<file path="src/rtl/fd_pkg.sv">
// Shared definitions for the flash-data LUT read path: default bus widths,
// the arbiter state encoding and a small width helper used by the clients.
package fd_pkg;

  // Flash address and data widths used by every client of the LUT port
  localparam int FD_AW = 24;
  localparam int FD_DW = 32;

  // Arbiter states; 2'b11 is unused and steers back to IDLE
  typedef enum logic [1:0] {
    IDLE  = 2'b00,
    ISSUE = 2'b01,
    RESP  = 2'b10
  } fd_state_e;

  // Width of an index/counter able to hold 0..n-1, never narrower than 1 bit
  function automatic int fd_idx_w(input int n);
    return (n > 1) ? $clog2(n) : 1;
  endfunction

endpackage

</file>
<file path="src/rtl/fd_read_arbiter_if.sv">
// Bundle of the requester-side handshake and the flash LUT read port.
// The arbiter uses the slave view; the surrounding system (requesters plus
// flash) uses the master view.
interface fd_read_arbiter_if #(
  parameter int NREQ = 2,
  parameter int AW   = fd_pkg::FD_AW,
  parameter int DW   = fd_pkg::FD_DW
);

  // Requester side
  logic [NREQ-1:0]    req_valid;
  logic [NREQ*AW-1:0] req_addr;
  logic [NREQ-1:0]    gnt_ready;
  logic [DW-1:0]      gnt_data;
  logic               gnt_err;

  // Flash side
  logic [AW-1:0]      fd_address;
  logic               fd_valid;
  logic               fd_ready;
  logic [DW-1:0]      fd;

  modport slave (
    input  req_valid, req_addr, fd_ready, fd,
    output gnt_ready, gnt_data, gnt_err, fd_address, fd_valid
  );

  modport master (
    output req_valid, req_addr, fd_ready, fd,
    input  gnt_ready, gnt_data, gnt_err, fd_address, fd_valid
  );

endinterface

</file>
<file path="src/rtl/fd_rr_pick.sv">
// Combinational round-robin picker. Starting one past the previous winner
// and wrapping, it returns the first requester with its request bit set.
// Kept separate so other shared flash clients can reuse it.
module fd_rr_pick #(
  parameter int NREQ = 2,
  parameter int IW   = (NREQ > 1) ? $clog2(NREQ) : 1
) (
  input  logic [NREQ-1:0] req_valid,
  input  logic [IW-1:0]   last_gnt,
  output logic            any,
  output logic [IW-1:0]   idx
);

  logic [IW-1:0] cand;

  // Walk the requesters in priority order and keep the first active one
  always_comb begin
    any  = 1'b0;
    idx  = '0;
    cand = '0;
    for (int off = 1; off <= NREQ; off++) begin
      cand = IW'((int'(last_gnt) + off) % NREQ);
      if (!any && req_valid[cand]) begin
        any = 1'b1;
        idx = cand;
      end
    end
  end

endmodule

</file>
<file path="src/rtl/fd_read_arbiter.sv">
// Shares the single flash-data LUT read port between NREQ requesters.
// One read runs at a time, winners are picked round-robin, a one-entry
// last-address cache short-circuits repeated reads, and a timeout turns a
// stalled flash into an error response instead of a hung requester.
module fd_read_arbiter
  import fd_pkg::*;
#(
  parameter int NREQ        = 2,
  parameter int AW          = FD_AW,
  parameter int DW          = FD_DW,
  parameter int TIMEOUT_CYC = 1024,
  parameter int CACHE_EN    = 1
) (
  input  logic                 clk,
  input  logic                 rstn,
  fd_read_arbiter_if.slave     bus,
  input  logic                 cache_clr,
  output logic                 busy
);

  localparam int IW = fd_idx_w(NREQ);
  localparam int CW = fd_idx_w(TIMEOUT_CYC);
  localparam logic [CW-1:0] CNT_LAST = CW'(TIMEOUT_CYC - 1);

  fd_state_e     state_q, state_d;

  logic [IW-1:0] idx_q;
  logic [IW-1:0] last_gnt_q;
  logic [AW-1:0] addr_q;
  logic [DW-1:0] data_q;
  logic          err_q;
  logic [CW-1:0] cnt_q;

  logic          cache_vld_q;
  logic [AW-1:0] cache_addr_q;
  logic [DW-1:0] cache_data_q;

  logic          pick_any;
  logic [IW-1:0] pick_idx;
  logic [AW-1:0] pick_addr;
  logic          hit;
  logic          timeout;

  fd_rr_pick #(
    .NREQ (NREQ),
    .IW   (IW)
  ) u_pick (
    .req_valid (bus.req_valid),
    .last_gnt  (last_gnt_q),
    .any       (pick_any),
    .idx       (pick_idx)
  );

  // Select the address slice belonging to the current round-robin winner
  always_comb begin
    pick_addr = '0;
    for (int i = 0; i < NREQ; i++) begin
      if (pick_idx == IW'(i)) begin
        pick_addr = bus.req_addr[i*AW +: AW];
      end
    end
  end

  // A clear arriving with the lookup forces a miss so stale data never escapes
  assign hit = (CACHE_EN != 0) && cache_vld_q && !cache_clr &&
               (pick_addr == cache_addr_q);

  // Last allowed ISSUE cycle with the flash still silent
  assign timeout = !bus.fd_ready && (cnt_q == CNT_LAST);

  // State register
  always_ff @(posedge clk) begin
    if (!rstn) begin
      state_q <= IDLE;
    end else begin
      state_q <= state_d;
    end
  end

  // Next-state decode and all port outputs, decoded from the registered state
  always_comb begin
    state_d        = state_q;
    bus.gnt_ready  = '0;
    bus.gnt_data   = '0;
    bus.gnt_err    = 1'b0;
    bus.fd_valid   = 1'b0;
    bus.fd_address = '0;
    busy           = 1'b1;
    case (state_q)
      IDLE: begin
        busy = 1'b0;
        if (pick_any) begin
          state_d = hit ? RESP : ISSUE;
        end
      end
      ISSUE: begin
        bus.fd_valid   = 1'b1;
        bus.fd_address = addr_q;
        if (bus.fd_ready || timeout) begin
          state_d = RESP;
        end
      end
      RESP: begin
        bus.gnt_ready[idx_q] = 1'b1;
        bus.gnt_data         = data_q;
        bus.gnt_err          = err_q;
        state_d              = IDLE;
      end
      default: begin
        state_d = IDLE;
      end
    endcase
  end

  // Transaction datapath: winner latch, flash capture, timeout counter, cache
  always_ff @(posedge clk) begin
    if (!rstn) begin
      idx_q        <= '0;
      last_gnt_q   <= IW'(NREQ - 1);
      addr_q       <= '0;
      data_q       <= '0;
      err_q        <= 1'b0;
      cnt_q        <= '0;
      cache_vld_q  <= 1'b0;
      cache_addr_q <= '0;
      cache_data_q <= '0;
    end else begin
      case (state_q)
        IDLE: begin
          cnt_q <= '0;
          if (pick_any) begin
            idx_q  <= pick_idx;
            addr_q <= pick_addr;
            if (hit) begin
              data_q <= cache_data_q;
              err_q  <= 1'b0;
            end
          end
        end
        ISSUE: begin
          cnt_q <= cnt_q + 1'b1;
          if (bus.fd_ready) begin
            data_q <= bus.fd;
            err_q  <= 1'b0;
            if (CACHE_EN != 0) begin
              cache_addr_q <= addr_q;
              cache_data_q <= bus.fd;
              cache_vld_q  <= 1'b1;
            end
          end else if (timeout) begin
            data_q <= '0;
            err_q  <= 1'b1;
          end
        end
        RESP: begin
          last_gnt_q <= idx_q;
          cnt_q      <= '0;
        end
        default: begin
          cnt_q <= '0;
        end
      endcase
      if (cache_clr) begin
        cache_vld_q <= 1'b0;
      end
    end
  end

endmodule

</file>
<file path="src/flat_wrapper.sv">
// flat-port wrapper written by rule: the top's interface ports become plain ports
module fd_read_arbiter_flat import fd_pkg::*;
#(
  parameter int NREQ        = 2,
  parameter int AW          = FD_AW,
  parameter int DW          = FD_DW,
  parameter int TIMEOUT_CYC = 1024,
  parameter int CACHE_EN    = 1
)
  (clk, rstn, cache_clr, busy, bus_req_valid, bus_req_addr, bus_fd_ready, bus_fd, bus_gnt_ready, bus_gnt_data, bus_gnt_err, bus_fd_address, bus_fd_valid);
  fd_read_arbiter_if #(.NREQ(NREQ), .AW(AW), .DW(DW)) bus_i ();
  input  logic clk;
  input  logic rstn;
  input  logic cache_clr;
  output logic busy;
  input wire logic [$bits(bus_i.req_valid)-1:0] bus_req_valid;
  input wire logic [$bits(bus_i.req_addr)-1:0] bus_req_addr;
  input wire logic [$bits(bus_i.fd_ready)-1:0] bus_fd_ready;
  input wire logic [$bits(bus_i.fd)-1:0] bus_fd;
  output wire logic [$bits(bus_i.gnt_ready)-1:0] bus_gnt_ready;
  output wire logic [$bits(bus_i.gnt_data)-1:0] bus_gnt_data;
  output wire logic [$bits(bus_i.gnt_err)-1:0] bus_gnt_err;
  output wire logic [$bits(bus_i.fd_address)-1:0] bus_fd_address;
  output wire logic [$bits(bus_i.fd_valid)-1:0] bus_fd_valid;
  assign bus_i.req_valid = bus_req_valid;
  assign bus_i.req_addr = bus_req_addr;
  assign bus_i.fd_ready = bus_fd_ready;
  assign bus_i.fd = bus_fd;
  assign bus_gnt_ready = bus_i.gnt_ready;
  assign bus_gnt_data = bus_i.gnt_data;
  assign bus_gnt_err = bus_i.gnt_err;
  assign bus_fd_address = bus_i.fd_address;
  assign bus_fd_valid = bus_i.fd_valid;
  fd_read_arbiter #(.NREQ(NREQ), .AW(AW), .DW(DW), .TIMEOUT_CYC(TIMEOUT_CYC), .CACHE_EN(CACHE_EN)) u_core (.clk(clk), .rstn(rstn), .bus(bus_i), .cache_clr(cache_clr), .busy(busy));
endmodule
</file>
<file path="config.mk">
export PLATFORM = asap7
export DESIGN_NAME = fd_read_arbiter_flat
export DESIGN_NICKNAME = d
export VERILOG_FILES = /design/src/rtl/fd_pkg.sv /design/src/rtl/fd_read_arbiter_if.sv /design/src/rtl/fd_rr_pick.sv /design/src/rtl/fd_read_arbiter.sv /design/src/flat_wrapper.sv
export SDC_FILE = /design/constraint.sdc
export NUM_CORES = 1
export LEC_CHECK = 0
export BUFFER_PORTS_ARGS = -buffer_cell BUFx2_ASAP7_75t_R
export CORE_ASPECT_RATIO = 0.75
export CORE_MARGIN = 1
export CORE_UTILIZATION = 55
export CORNER = BC
export DETAILED_ROUTE_END_ITERATION = 16
export PLACE_DENSITY = 0.85
export REMOVE_ABC_BUFFERS = 1
export SLEW_MARGIN = 20
export SYNTH_ARGS = -nofsm -noshare
export SYNTH_HDL_FRONTEND = slang
export SYNTH_SLANG_ARGS = --single-unit
</file>
<file path="constraint.sdc">
# times in ps, capacitances in fF
create_clock -name clk -period 524 [get_ports clk]
set_clock_uncertainty 15 [all_clocks]
set_input_delay 26.2 -clock clk [delete_from_list [all_inputs] [get_ports clk]]
set_output_delay 26.2 -clock clk [all_outputs]
set_load 1 [all_outputs]
</file>
==> impl_results.md, run 1 <==
- Via-per-instance ratio: 7.37
- CP max stage delay: 44 ps
- CP max FO: 35
- Setup slack at placement: approximately 110 ps
- Die width: 17.7 um
- Yosys cell types: 29
- Hold Slack: between 1 and 1.5 ps
- Clk pwr share: 46.7%
- H-tree depth: 4
- Avg Cell Area, Syn: about 0.12 um^2
- Peak supply drop: ~0.006 V
- CTS root buf: BUFx4
- Crit path buf inv count: 4
- Detailed Place HPWL: approximately 1.4 mm
- Std cell rows: between 40 and 50
- Gpl congestion: ~0.55
- Hold Path Class: input port to register
- Fin crit period: 419 ps
- Overall routing resource usage: between 10% and 20%
- CTS tree: done
- Final worst slack: between 100 and 150 ps
- Crit path DAT: approximately 460 ps
- Crit Path Class: register to register
- # setup viols final: 0
- Hold Fails Final Rpt: 0
- Area Overhead vs Synth: 23.9%
- Sequential Power Share: between 30% and 40%
- Max_slew headroom: around 35%
- Max-Cap Viols: 0
- Clock Pin Slew Worst Setup and Hold Paths: about 11 ps
- Status: finished clean
- Critical path endpoint category: register
- Max stage delay cell, worst path: OAI21x1
- Total gr overflow: 0
- Port buffer count: around 150
- Combinational Power Share: 17.0%
- Vias in the first global route: approximately 7600
- CP cell instances: BUFx3 > OAI21x1 > BUFx6f > AO21x1 > XNOR2x2 > OR4x1 > OR5x1 > BUFx3 > OAI21x1 > BUFx3 > AO21x2
- Post-Syn Area: about 100 um^2
- Critical Path Start Type: register
- Most common cell on crit path: BUFx3
- Detailed-route via count: around 8500
- Worst-Margin Slew: between 200 and 250 ps
- Static Leak: between 0.08 and 0.09 uW
- Largest net degree at the start of global routing: 87
- Main synth FF type: DFFHQNx1
- Area leader, netlist: DFFHQNx1
- 1st-pass router iterations: 4
- Drt total wl: between 2 and 2.5 mm
- Final period utilization: between 70% and 80%
- Sw Pwr: around 280 uW
- CP required: 561 ps
- CTS Buf Count: 17
- Die footprint: about 240 um^2
- I/O Pins: between 100 and 150
- Fin cells: between 1000 and 1500
- Global-route wire length before repair: around 3.6 mm
- Ys async rst share: 0%
- Final net count: 1135
- Sink Count: 128
- Max-slew violations: 0
- DRC viols: 0
- ANT nets after route: 0
- Core area: 182 um^2
- Top cell type's share of synthesized area: between 30 and 40%
- Cell area after layout: about 130 um^2
- Placed Instance Area: 110 um^2
- Clock latency at the later pin of the worst-skew pair: around 62 ps
- Finished Core Util: a little over two thirds
- Switching Share: between 20% and 30%
- Register bit total from synthesis: 128
- Cells after Synth: roughly 830
- Post_cts resized: 0
- Placed Cells: about 1000
- Top cells by count, synth: 136 x OA211x2, 128 x DFFHQNx1, 97 x INVx1
- Synth area leaders: DFFHQNx1 37%, OA211x2 16%, AND2x2 6.2%
- Count leader, synth: OA211x2
- Starting density of the core: approximately 56%
- DRT iter0 DRCs: slightly above 200
- Unrepaired setup endpoints after global routing: false
- Synth warn: 1
- Sequential fraction of the synthesis area: 36.7%
- Share of cells above drive strength 1: 56.8%
- DR WL/cell: approximately 2.0 um
- PD cells: 9200 nW/um^2
- Fmax: between 2000 and 2500 MHz
- Max Buffers Root-to-Sink: 2
- Antenna diodes: 0
- Die Span Y: 13.8 um
- Internal power: about 880 uW
- CP delay by family, top: compound AO/OA/AOI/OAI gates
power by group through the flow:
| stage | registers [uW] | logic, uW | clock network, uW |
|---|---|---|---|
| 2_1_floorplan | 434 | 130 | 0 |
| 5_1_grt | 423 | 205 | 556 |
| 4_1_cts | 422 | 192 | 543 |
| 6_report | 422 | 197 | 542 |
| 3_5_place_dp | 432 | 173 | 0 |
| 3_3_place_gp | 432 | 173 | 0 |
registers in the layout, indices dropped and copies added (netlist names):
| signal | flops |
|---|---|
| u_core.addr_q | 24 |
| u_core.cache_addr_q | 24 |
| u_core.cache_data_q | 32 |
| u_core.cache_vld_q | 1 |
| u_core.cnt_q | 10 |
| u_core.data_q | 32 |
| u_core.err_q | 1 |
| u_core.idx_q | 1 |
| u_core.last_gnt_q | 1 |
| u_core.state_q | 2 |
kinds of logic after synthesis:
logic type             Yosys count  share of synthesized area (%)
XOR/XNOR                        14                           2.21
AND/OR/NAND/NOR                262                           22.8
flip-flops                     128                           36.7
AO/OA/AOI/OAI                  251                           28.3
buffers and inverters          174                           9.96
per-layer routing:
metal | vias to the layer above | GRT usage (%) | wire, um
M1 | 3284 | - | -
M2 | 4406 | 27.2 | 875
M3 | 658 | 19.8 | 1010
M4 | 114 | 3.76 | 286
M5 | 0 | 3.91 | 106
M6 | 0 | 0 | 0
M7 | - | 0 | 0
through the flow:
step / TNS, ps / total power, uW
after floorplan: -1391 / 564
after detailed placement: 0 / 606
final: 0 / 1160
after global routing: 0 / 1180
after global placement: 0 / 605
after CTS: 0 / 1160
final cells by class:
cell class / instances / area, um^2
clock buffer: 28 / 6.75
clock inverter: 4 / 0.394
fill: 873 / 55.7
inverter: 98 / 4.30
multi-input combinational: 527 / 54.3
sequential: 128 / 37.3
tap: 86 / 2.51
timing repair buffer: 277 / 20.5
worst register-to-register path, stage by stage, from the launching register on:
cell and delay [ps]:
DFFHQNx1 34, BUFx3 27, OAI21x1 45, BUFx6f 30
AO21x1 26, XNOR2x2 26, OR4x1 28, OR5x1 34
BUFx3 29, OAI21x1 46, BUFx3 39, AO21x2 30
final timing paths:
kind | start | end | slack, ps | cells after the start
hold reg to reg | u_core.cnt_q[7]$_SDFF_PN0_ | u_core.cnt_q[7]$_SDFF_PN0_ | 31 | 2
setup reg to reg | u_core.last_gnt_q$_SDFFE_PN1P_ | u_core.data_q[11]$_SDFFE_PN0P_ | 105 | 11
setup / recovery | u_core.last_gnt_q$_SDFFE_PN1P_ | u_core.data_q[11]$_SDFFE_PN0P_ | 105 | 11
hold / removal | bus_fd[30] | u_core.cache_data_q[30]$_SDFFE_PN0P_ | 1 | 4
placed cells by master, fill, tap and decap left out, types with 2 or more instances in the layout:
cell type and instances:
AOI21x1 2, BUFx24 4, AO221x1 3, INVx5 2
NOR2x1 25, AO21x1 31, OR5x1 4, AND3x1 43
OR4x1 4, AO21x2 29, AND4x1 7, OA211x2 136
BUFx2 267, AND2x2 72, AOI211x1 4, OA21x2 3
AO22x1 35, OR2x2 37, BUFx6f 3, OAI21x1 4
XOR2x2 2, XNOR2x2 12, OAI22x1 3, DFFHQNx1 128
NAND2x1 63, BUFx3 7, OR3x1 5, BUFx12 7
INVx1 97, BUFx10 16
repair_timing:
item,4_1_cts,5_1_grt
setup buffers,0,0
hold buffers,105,16
hold endpoints to repair,91,16
Note: power is estimated with default switching activity, not from simulation.
==> run 2: changes to the inputs <==
==> constraint.sdc (replaced) <==
# times in ps, capacitances in fF
create_clock -name clk -period 400 [get_ports clk]
set_clock_uncertainty 15 [all_clocks]
set_input_delay 20 -clock clk [delete_from_list [all_inputs] [get_ports clk]]
set_output_delay 20 -clock clk [all_outputs]
set_load 1 [all_outputs]
==> run 2 against run 1 <==
Against the previous run: sequential power up 31%; via count shrank 2.0%; critical path depth decreased by 2; core utilization up 0.69 points; maximum frequency grew 20%; sequential cell count unchanged; cell count is 2.1% higher; wire length grew 0.22%; sequential share of layout area decreased by 0.29 points; worst hold slack improved by 1.3 ps; global-route usage grew 0.38 points; die area stayed put; largest power group unchanged.
==> impl_results.md, run 2 (synthesis gave the netlist of run 1 again) <==
- Status: finished clean
- Die width: between 15 and 20 um
- Detailed-route via count: about 8300
- Hold Path Class: input port to register
- Routing usage on M2: 27.6%
- Post_cts resized: 0
- Core area: roughly 180 um^2
- Final period utilization: 87.2%
- Gpl congestion: between 0.5 and 0.6
- FF-to-FF End: u_core.data_q[14]$_SDFFE_PN0P_
- Antenna diodes: 0
- Drt total wl: 2.29 mm
- Worst-Margin Slew: approximately 180 ps
- M3 usage in global routing: 21.5%
- DRC viols: 0
- Routing usage on M4: approximately 3.3%
- M3 wire length: about 1.1 mm
- Critical Path Start Type: register
- Max Buffers Root-to-Sink: 2
- Critical Path Start: u_core.cnt_q[0]$_SDFF_PN0_
- CP max FO: 25
- Total gr overflow: 0
- Crit path to: u_core.data_q[14]$_SDFFE_PN0P_
- Vias in the first global route: ~8000
- DR WL/cell: a little under 2 um
- I/O Pins: 147
- CP required: approximately 440 ps
- 1st-pass router iterations: 4
- Port buffer count: between 100 and 150
- Largest net degree at the start of global routing: 71
- GRT busiest layer: M2
- Max_slew headroom: 43.1%
- Clock Pin Slew Worst Setup and Hold Paths: 13 ps
- DR WL M4: 254 um
- Unrepaired setup endpoints after global routing: false
- Share of cells above drive strength 1: 57.7%
- Fmax: 2870 MHz
- Std cell rows: 43
- Crit Path Class: register to register
- Detailed Place HPWL: 1.42 mm
- Finished Core Util: 70.1%
- Global-route wire length before repair: approximately 3.7 mm
- Final net count: 1159
- Starting density of the core: 56.0%
- Commonest non-fill, non-tap cell in the layout: BUFx2
- Clock latency at the later pin of the worst-skew pair: 63 ps
- # Post-CTS Setup Buffers: 0
- DRT iter0 DRCs: between 200 and 300
- Crit path DAT: around 400 ps
- H-tree depth: 4
- Placed Instance Area: about 110 um^2
- Critical path endpoint category: register
- Die footprint: 244 um^2
- R2R cell count: 9
- Static Leak: about 0.085 uW
- PD cells: about 12000 nW/um^2
- Worst reg-to-reg setup slack: ~51 ps
- Sink Count: between 100 and 150
- Tot Pwr: roughly 1500 uW
- Commonest non-fill, non-tap cells in the layout: 285 x BUFx2, 136 x OA211x2, 128 x DFFHQNx1
- CTS Buf Count: 17
- CTS tree: done
- R2R Path Start: u_core.cnt_q[0]$_SDFF_PN0_
- Area Overhead vs Synth: 25.2%
- Hold Fails Final Rpt: 0
- Die Span Y: 13.8 um
- Setup slack at placement: 55.3 ps
- Overall routing resource usage: 11.5%
- Biggest regs: u_core.cache_data_q: 32 flops, u_core.data_q: 32 flops
- ANT nets after route: 0
- CTS root buf: BUFx4
- Peak supply drop: approximately 0.0086 V
- Max-Cap Viols: 0
- Final worst slack: about 50 ps
- Max-slew violations: 0
- Fin crit period: between 300 and 400 ps
- Hold Slack: 2.44 ps
- M2 wire length: 877 um
- # setup viols final: 0
- Cell area after layout: 127 um^2
- Via-per-instance ratio: approximately 7
[run 2: worst max-delay path, stage by stage, from the launching register on]
cell	delay, ps
DFFHQNx1	48
OR5x1	41
OR3x1	29
OR2x2	24
OR3x1	27
AND3x1	18
OR5x1	48
BUFx3	35
OA211x2	32
AO21x2	18
[run 2: per-stage QoR]
| stage | cells | TNS [ps] |
|---|---|---|
| 2_1_floorplan | 753 | -6693 |
| 3_3_place_gp | 1001 | 0 |
| 3_5_place_dp | 1001 | 0 |
| 4_1_cts | 1167 | 0 |
| 5_1_grt | 1172 | 0 |
| 6_report | 1172 | 0 |
[run 2: worst min-delay path by stage]
stage,startpoint,to,slack (ps),cells after the start
final,bus_req_addr[43],u_core.addr_q[19]$_SDFFE_PN0P_,2,4
after floorplan,rstn,u_core.last_gnt_q$_SDFFE_PN1P_,0.7,1
after CTS,bus_req_addr[33],u_core.addr_q[9]$_SDFFE_PN0P_,0.01,4
after global routing,bus_fd[29],u_core.cache_data_q[29]$_SDFFE_PN0P_,0.5,5
after global placement,u_core.cnt_q[9]$_SDFF_PN0_,u_core.cnt_q[9]$_SDFF_PN0_,30,2
after detailed placement,u_core.cnt_q[7]$_SDFF_PN0_,u_core.cnt_q[7]$_SDFF_PN0_,30,2
[run 2: what timing repair did]
action,4_1_cts,5_1_grt
endpoints found under the hold margin,94,5
hold buffers,134,5
setup endpoints to repair,0,0
[run 2: cell type report]
| type | instances | area [um^2] |
|---|---|---|
| multi-input combinational | 527 | 54.3 |
| inverter | 98 | 4.30 |
| timing repair buffer | 301 | 22.4 |
| fill | 905 | 54.4 |
| tap | 86 | 2.51 |
| clock buffer | 22 | 5.55 |
| clock inverter | 10 | 0.948 |
| sequential | 128 | 37.3 |
[run 2: layer usage]
metal	up-vias	part of all wire [%]
M2	4303	38
M3	562	46
M1	3332	-
M4	97	11
M5	0	4.0
M6	0	0
M7	-	0
[run 2: where the power goes]
part | switching [uW] | internal [uW]
clock network | 234 | 419
registers | 23.2 | 529
logic | 122 | 141
==> run 3: changes to the inputs <==
--- a/config.mk
+++ b/config.mk
@@ -5,13 +5,14 @@
 export SDC_FILE = /design/constraint.sdc
 export NUM_CORES = 1
 export LEC_CHECK = 0
+export ABC_AREA = 1
 export BUFFER_PORTS_ARGS = -buffer_cell BUFx2_ASAP7_75t_R
 export CORE_ASPECT_RATIO = 0.75
 export CORE_MARGIN = 1
 export CORE_UTILIZATION = 55
 export CORNER = BC
 export DETAILED_ROUTE_END_ITERATION = 16
-export PLACE_DENSITY = 0.85
+export PLACE_DENSITY = 0.84
 export REMOVE_ABC_BUFFERS = 1
 export SLEW_MARGIN = 20
 export SYNTH_ARGS = -nofsm -noshare
==> run 3 against run 2 <==
Against the previous run: register-to-register slack hardly changed; power up 17%; critical path type unchanged; sequential share of layout area fell by 4.5 points; core utilization shrank 0.92 points; worst hold slack worse by 0.67 ps; worst setup slack better by 0.81 ps; non-clock buffer count is 39 higher; sequential power rose by 4.3%.
==> impl_results.md, run 3 <==
- Overall routing resource usage: about an eighth
- Ys async rst share: 0%
- Internal power: ~1100 uW
- Critical Path Start: u_core.last_gnt_q$_SDFFE_PN1P_
- # setup viols final: 0
- CP max FO: 10
- Hold Fails Final Rpt: 0
- Crit Path Class: register to register
- CP max stage delay: 41 ps
- Finished Core Util: between 60 and 70%
- Post-Syn Area: 122 um^2
- CTS root buf: BUFx4
- Avg Cell Area, Syn: about 0.11 um^2
- CP required: about 430 ps
- Fin Setup TNS: 0 ps
- Final net count: approximately 1500
- Adder-cell share of the synthesized area: 0%
- Port buffer count: 146
- Vias in the first global route: just under 10000
- Final period utilization: between 80% and 90%
- FF+latch area: approximately 37 um^2
- Sw Pwr: 566 uW
- Fillers: roughly 1100
- Max-Cap Viols: 0
- Cells after Synth: about 1100
- Sink Count: 128
- H-tree depth: 4
- CTS Buf Count: 17
- Combined area of the multi-input logic cells: about 70 um^2
- Max stage delay cell, worst path: DFFHQNx1
- Combinational Power Share: a little under a third
- Clock Pin Slew Worst Setup and Hold Paths: 12 ps
- Worst reg-to-reg setup slack: about 52 ps
- Gpl congestion: between 0.5 and 0.6
- Largest net degree at the start of global routing: 45
- Register bit total from synthesis: between 100 and 150
- Xor/xnor share of the synthesized area: less than 1%
- Worst-Margin Slew: around 150 ps
- Detailed Place HPWL: 1.91 mm
- Max-slew violations: 0
- Die width: roughly 19 um
- Top cell type's share of synthesized area: a little under a third
- Compound-Gate Fraction of Synth Area: about 28%
- R2R Path Start: u_core.last_gnt_q$_SDFFE_PN1P_
- Crit path to: u_core.data_q[21]$_SDFFE_PN0P_
- PD cells: between 10000 and 15000 nW/um^2
- Count leader, synth: INVx1
- Via-per-instance ratio: 7.02
- Synth area leaders: DFFHQNx1 31%, NOR2x1 8.9%, NAND2x1 8.1%
- # Post-CTS Setup Buffers: 0
- Biggest regs: u_core.cache_data_q: 32 flops, u_core.data_q: 32 flops
- Peak supply drop: slightly below 0.004 V
- ANT nets after route: 0
- R2R cell count: 14
- Drt total wl: approximately 2.9 mm
- DRT iter0 DRCs: between 150 and 200
- Static Leak: ~0.096 uW
- Switching Share: between 30% and 40%
- Area leader, netlist: DFFHQNx1
- Detailed-route via count: just over 10000
- Unrepaired setup endpoints after global routing: false
- Post_cts resized: 0
- FF-to-FF End: u_core.data_q[21]$_SDFFE_PN0P_
- Starting density of the core: 56.1%
- Die footprint: 287 um^2
- Share of cells above drive strength 1: roughly a third
- Sequential Power Share: about a third
- Clk pwr share: a little over a third
- Std cell rows: 47
- Placed Instance Area: around 130 um^2
- Area Overhead vs Synth: 23.2%
- Hold Slack: around 1.8 ps
- Main synth FF type: DFFHQNx1
- Critical path endpoint category: register
- Status: finished clean
- Crit path DAT: around 380 ps
- Setup slack at placement: just under 60 ps
- Fmax: ~2900 MHz
- DR WL/cell: 1.94 um
- Core area: roughly 220 um^2
- DRC viols: 0
- Most common cell on crit path: NAND2x1
- I/O Pins: roughly 150
- Hold Path Class: input port to register
- Fin crit period: 348 ps
- Antenna diodes: 0
- Synth warn: 1
- Final worst slack: approximately 52 ps
- Commonest non-fill, non-tap cells in the layout: 315 x BUFx2, 172 x INVx1, 128 x DFFHQNx1
- Simple-gate share of the synthesized area: 30.2%
- Total gr overflow: 0
- Sequential fraction of the synthesis area: a little under a third
- Top cells by count, synth: 173 x INVx1, 128 x DFFHQNx1, 124 x NOR2x1
- Die Span Y: between 10 and 15 um
- Commonest non-fill, non-tap cell in the layout: BUFx2
- Cell area after layout: 151 um^2
- Main combinational cell family by area after synthesis: simple AND/OR/NAND/NOR gates
- Clock latency at the later pin of the worst-skew pair: between 60 and 70 ps
- Critical Path Start Type: register
- Max_slew headroom: ~52%
- Global-route wire length before repair: about 4.6 mm
- Yosys cell types: 24
- CTS tree: done
- Max Buffers Root-to-Sink: 2
- 1st-pass router iterations: 6
- CP cell instances: INVx1 > AOI21x1 > BUFx3 > NAND2x1 > NAND2x1 > XOR2x2 > NAND2x1 > NOR2x1 > NAND2x1 > NOR2x1 > AOI21x1 > BUFx3 > OAI21x1 > AOI21x1
[run 3: cell count changes after synthesis, moves of 72 or more]
cell / before / now
NOR2x1: 25 / 124
OAI21x1: 4 / 82
AOI21x1: 2 / 84
OA211x2: 136 / 21
INVx1: 97 / 173
OA21x2: 3 / 75
[run 3: stage by stage]
| step | power, uW | instances |
|---|---|---|
| final | 1720 | 1475 |
| after global routing | 1760 | 1475 |
| after CTS | 1710 | 1474 |
| after detailed placement | 1060 | 1274 |
| after global placement | 1060 | 1274 |
| after floorplan | 968 | 1009 |
[run 3: kinds of logic (layout without fill, tap and decap cells)]
| group | count (synthesis) | in the layout |
|---|---|---|
| AOI/OAI and AO/OA | 317 | 317 |
| xor gates and xnor gates | 1 | 1 |
| buffers and inverters | 249 | 547 |
| DFF | 128 | 128 |
| and+or+nand+nor | 388 | 388 |
[run 3: worst max-delay path: cells and delay by family, from the launching register on]
family	cells	cell delay (ps)
xor+xnor	1	23
simple gates	6	67
buf+inv	3	80
flops	1	41
compound gates	4	99
[run 3: final cells by class]
cell class / count / area share (%)
Clock buffer: 25 / 3.59
Clock inverter: 7 / 0.435
Inverter: 175 / 5.11
Multi-Input combinational cell: 706 / 47.3
Sequential cell: 128 / 24.8
Tap cell: 94 / 1.82
Timing Repair Buffer: 340 / 16.9
[run 3: timing repair]
action                                  CTS  global route
endpoints found under the hold margin    85             1
endpoints found under the setup margin    0             0
hold buffers                            168             1
[run 3: per-layer routing]
metal | routed length [um] | vias up | track usage, %
M7 | 0 | - | 0
M6 | 0 | 0 | 0
M5 | 120 | 0 | 3.76
M4 | 343 | 134 | 3.49
M3 | 1350 | 691 | 24.0
M2 | 1040 | 5469 | 28.7
M1 | - | 4065 | -
[run 3: worst min path at each step]
stage | from | cells after the start | end
floorplan | rstn | 1 | u_core.state_q[1]$_SDFFE_PN0P_
global placement | bus_fd[27] | 3 | u_core.cache_data_q[27]$_SDFFE_PN0P_
detailed placement | bus_fd[29] | 3 | u_core.cache_data_q[29]$_SDFFE_PN0P_
CTS | bus_req_addr[34] | 5 | u_core.addr_q[10]$_SDFFE_PN0P_
global route | bus_req_addr[8] | 5 | u_core.addr_q[8]$_SDFFE_PN0P_
finish | bus_req_addr[8] | 5 | u_core.addr_q[8]$_SDFFE_PN0P_
[run 3: power by group through the flow]
| stage | Combinational (uW) | Sequential [uW] | Clock (uW) |
|---|---|---|---|
| 2_1_floorplan | 371 | 597 | 0 |
| 4_1_cts | 523 | 576 | 614 |
| 6_report | 528 | 576 | 613 |
| 3_3_place_gp | 471 | 589 | 0 |
| 5_1_grt | 551 | 577 | 629 |
| 3_5_place_dp | 475 | 590 | 0 |
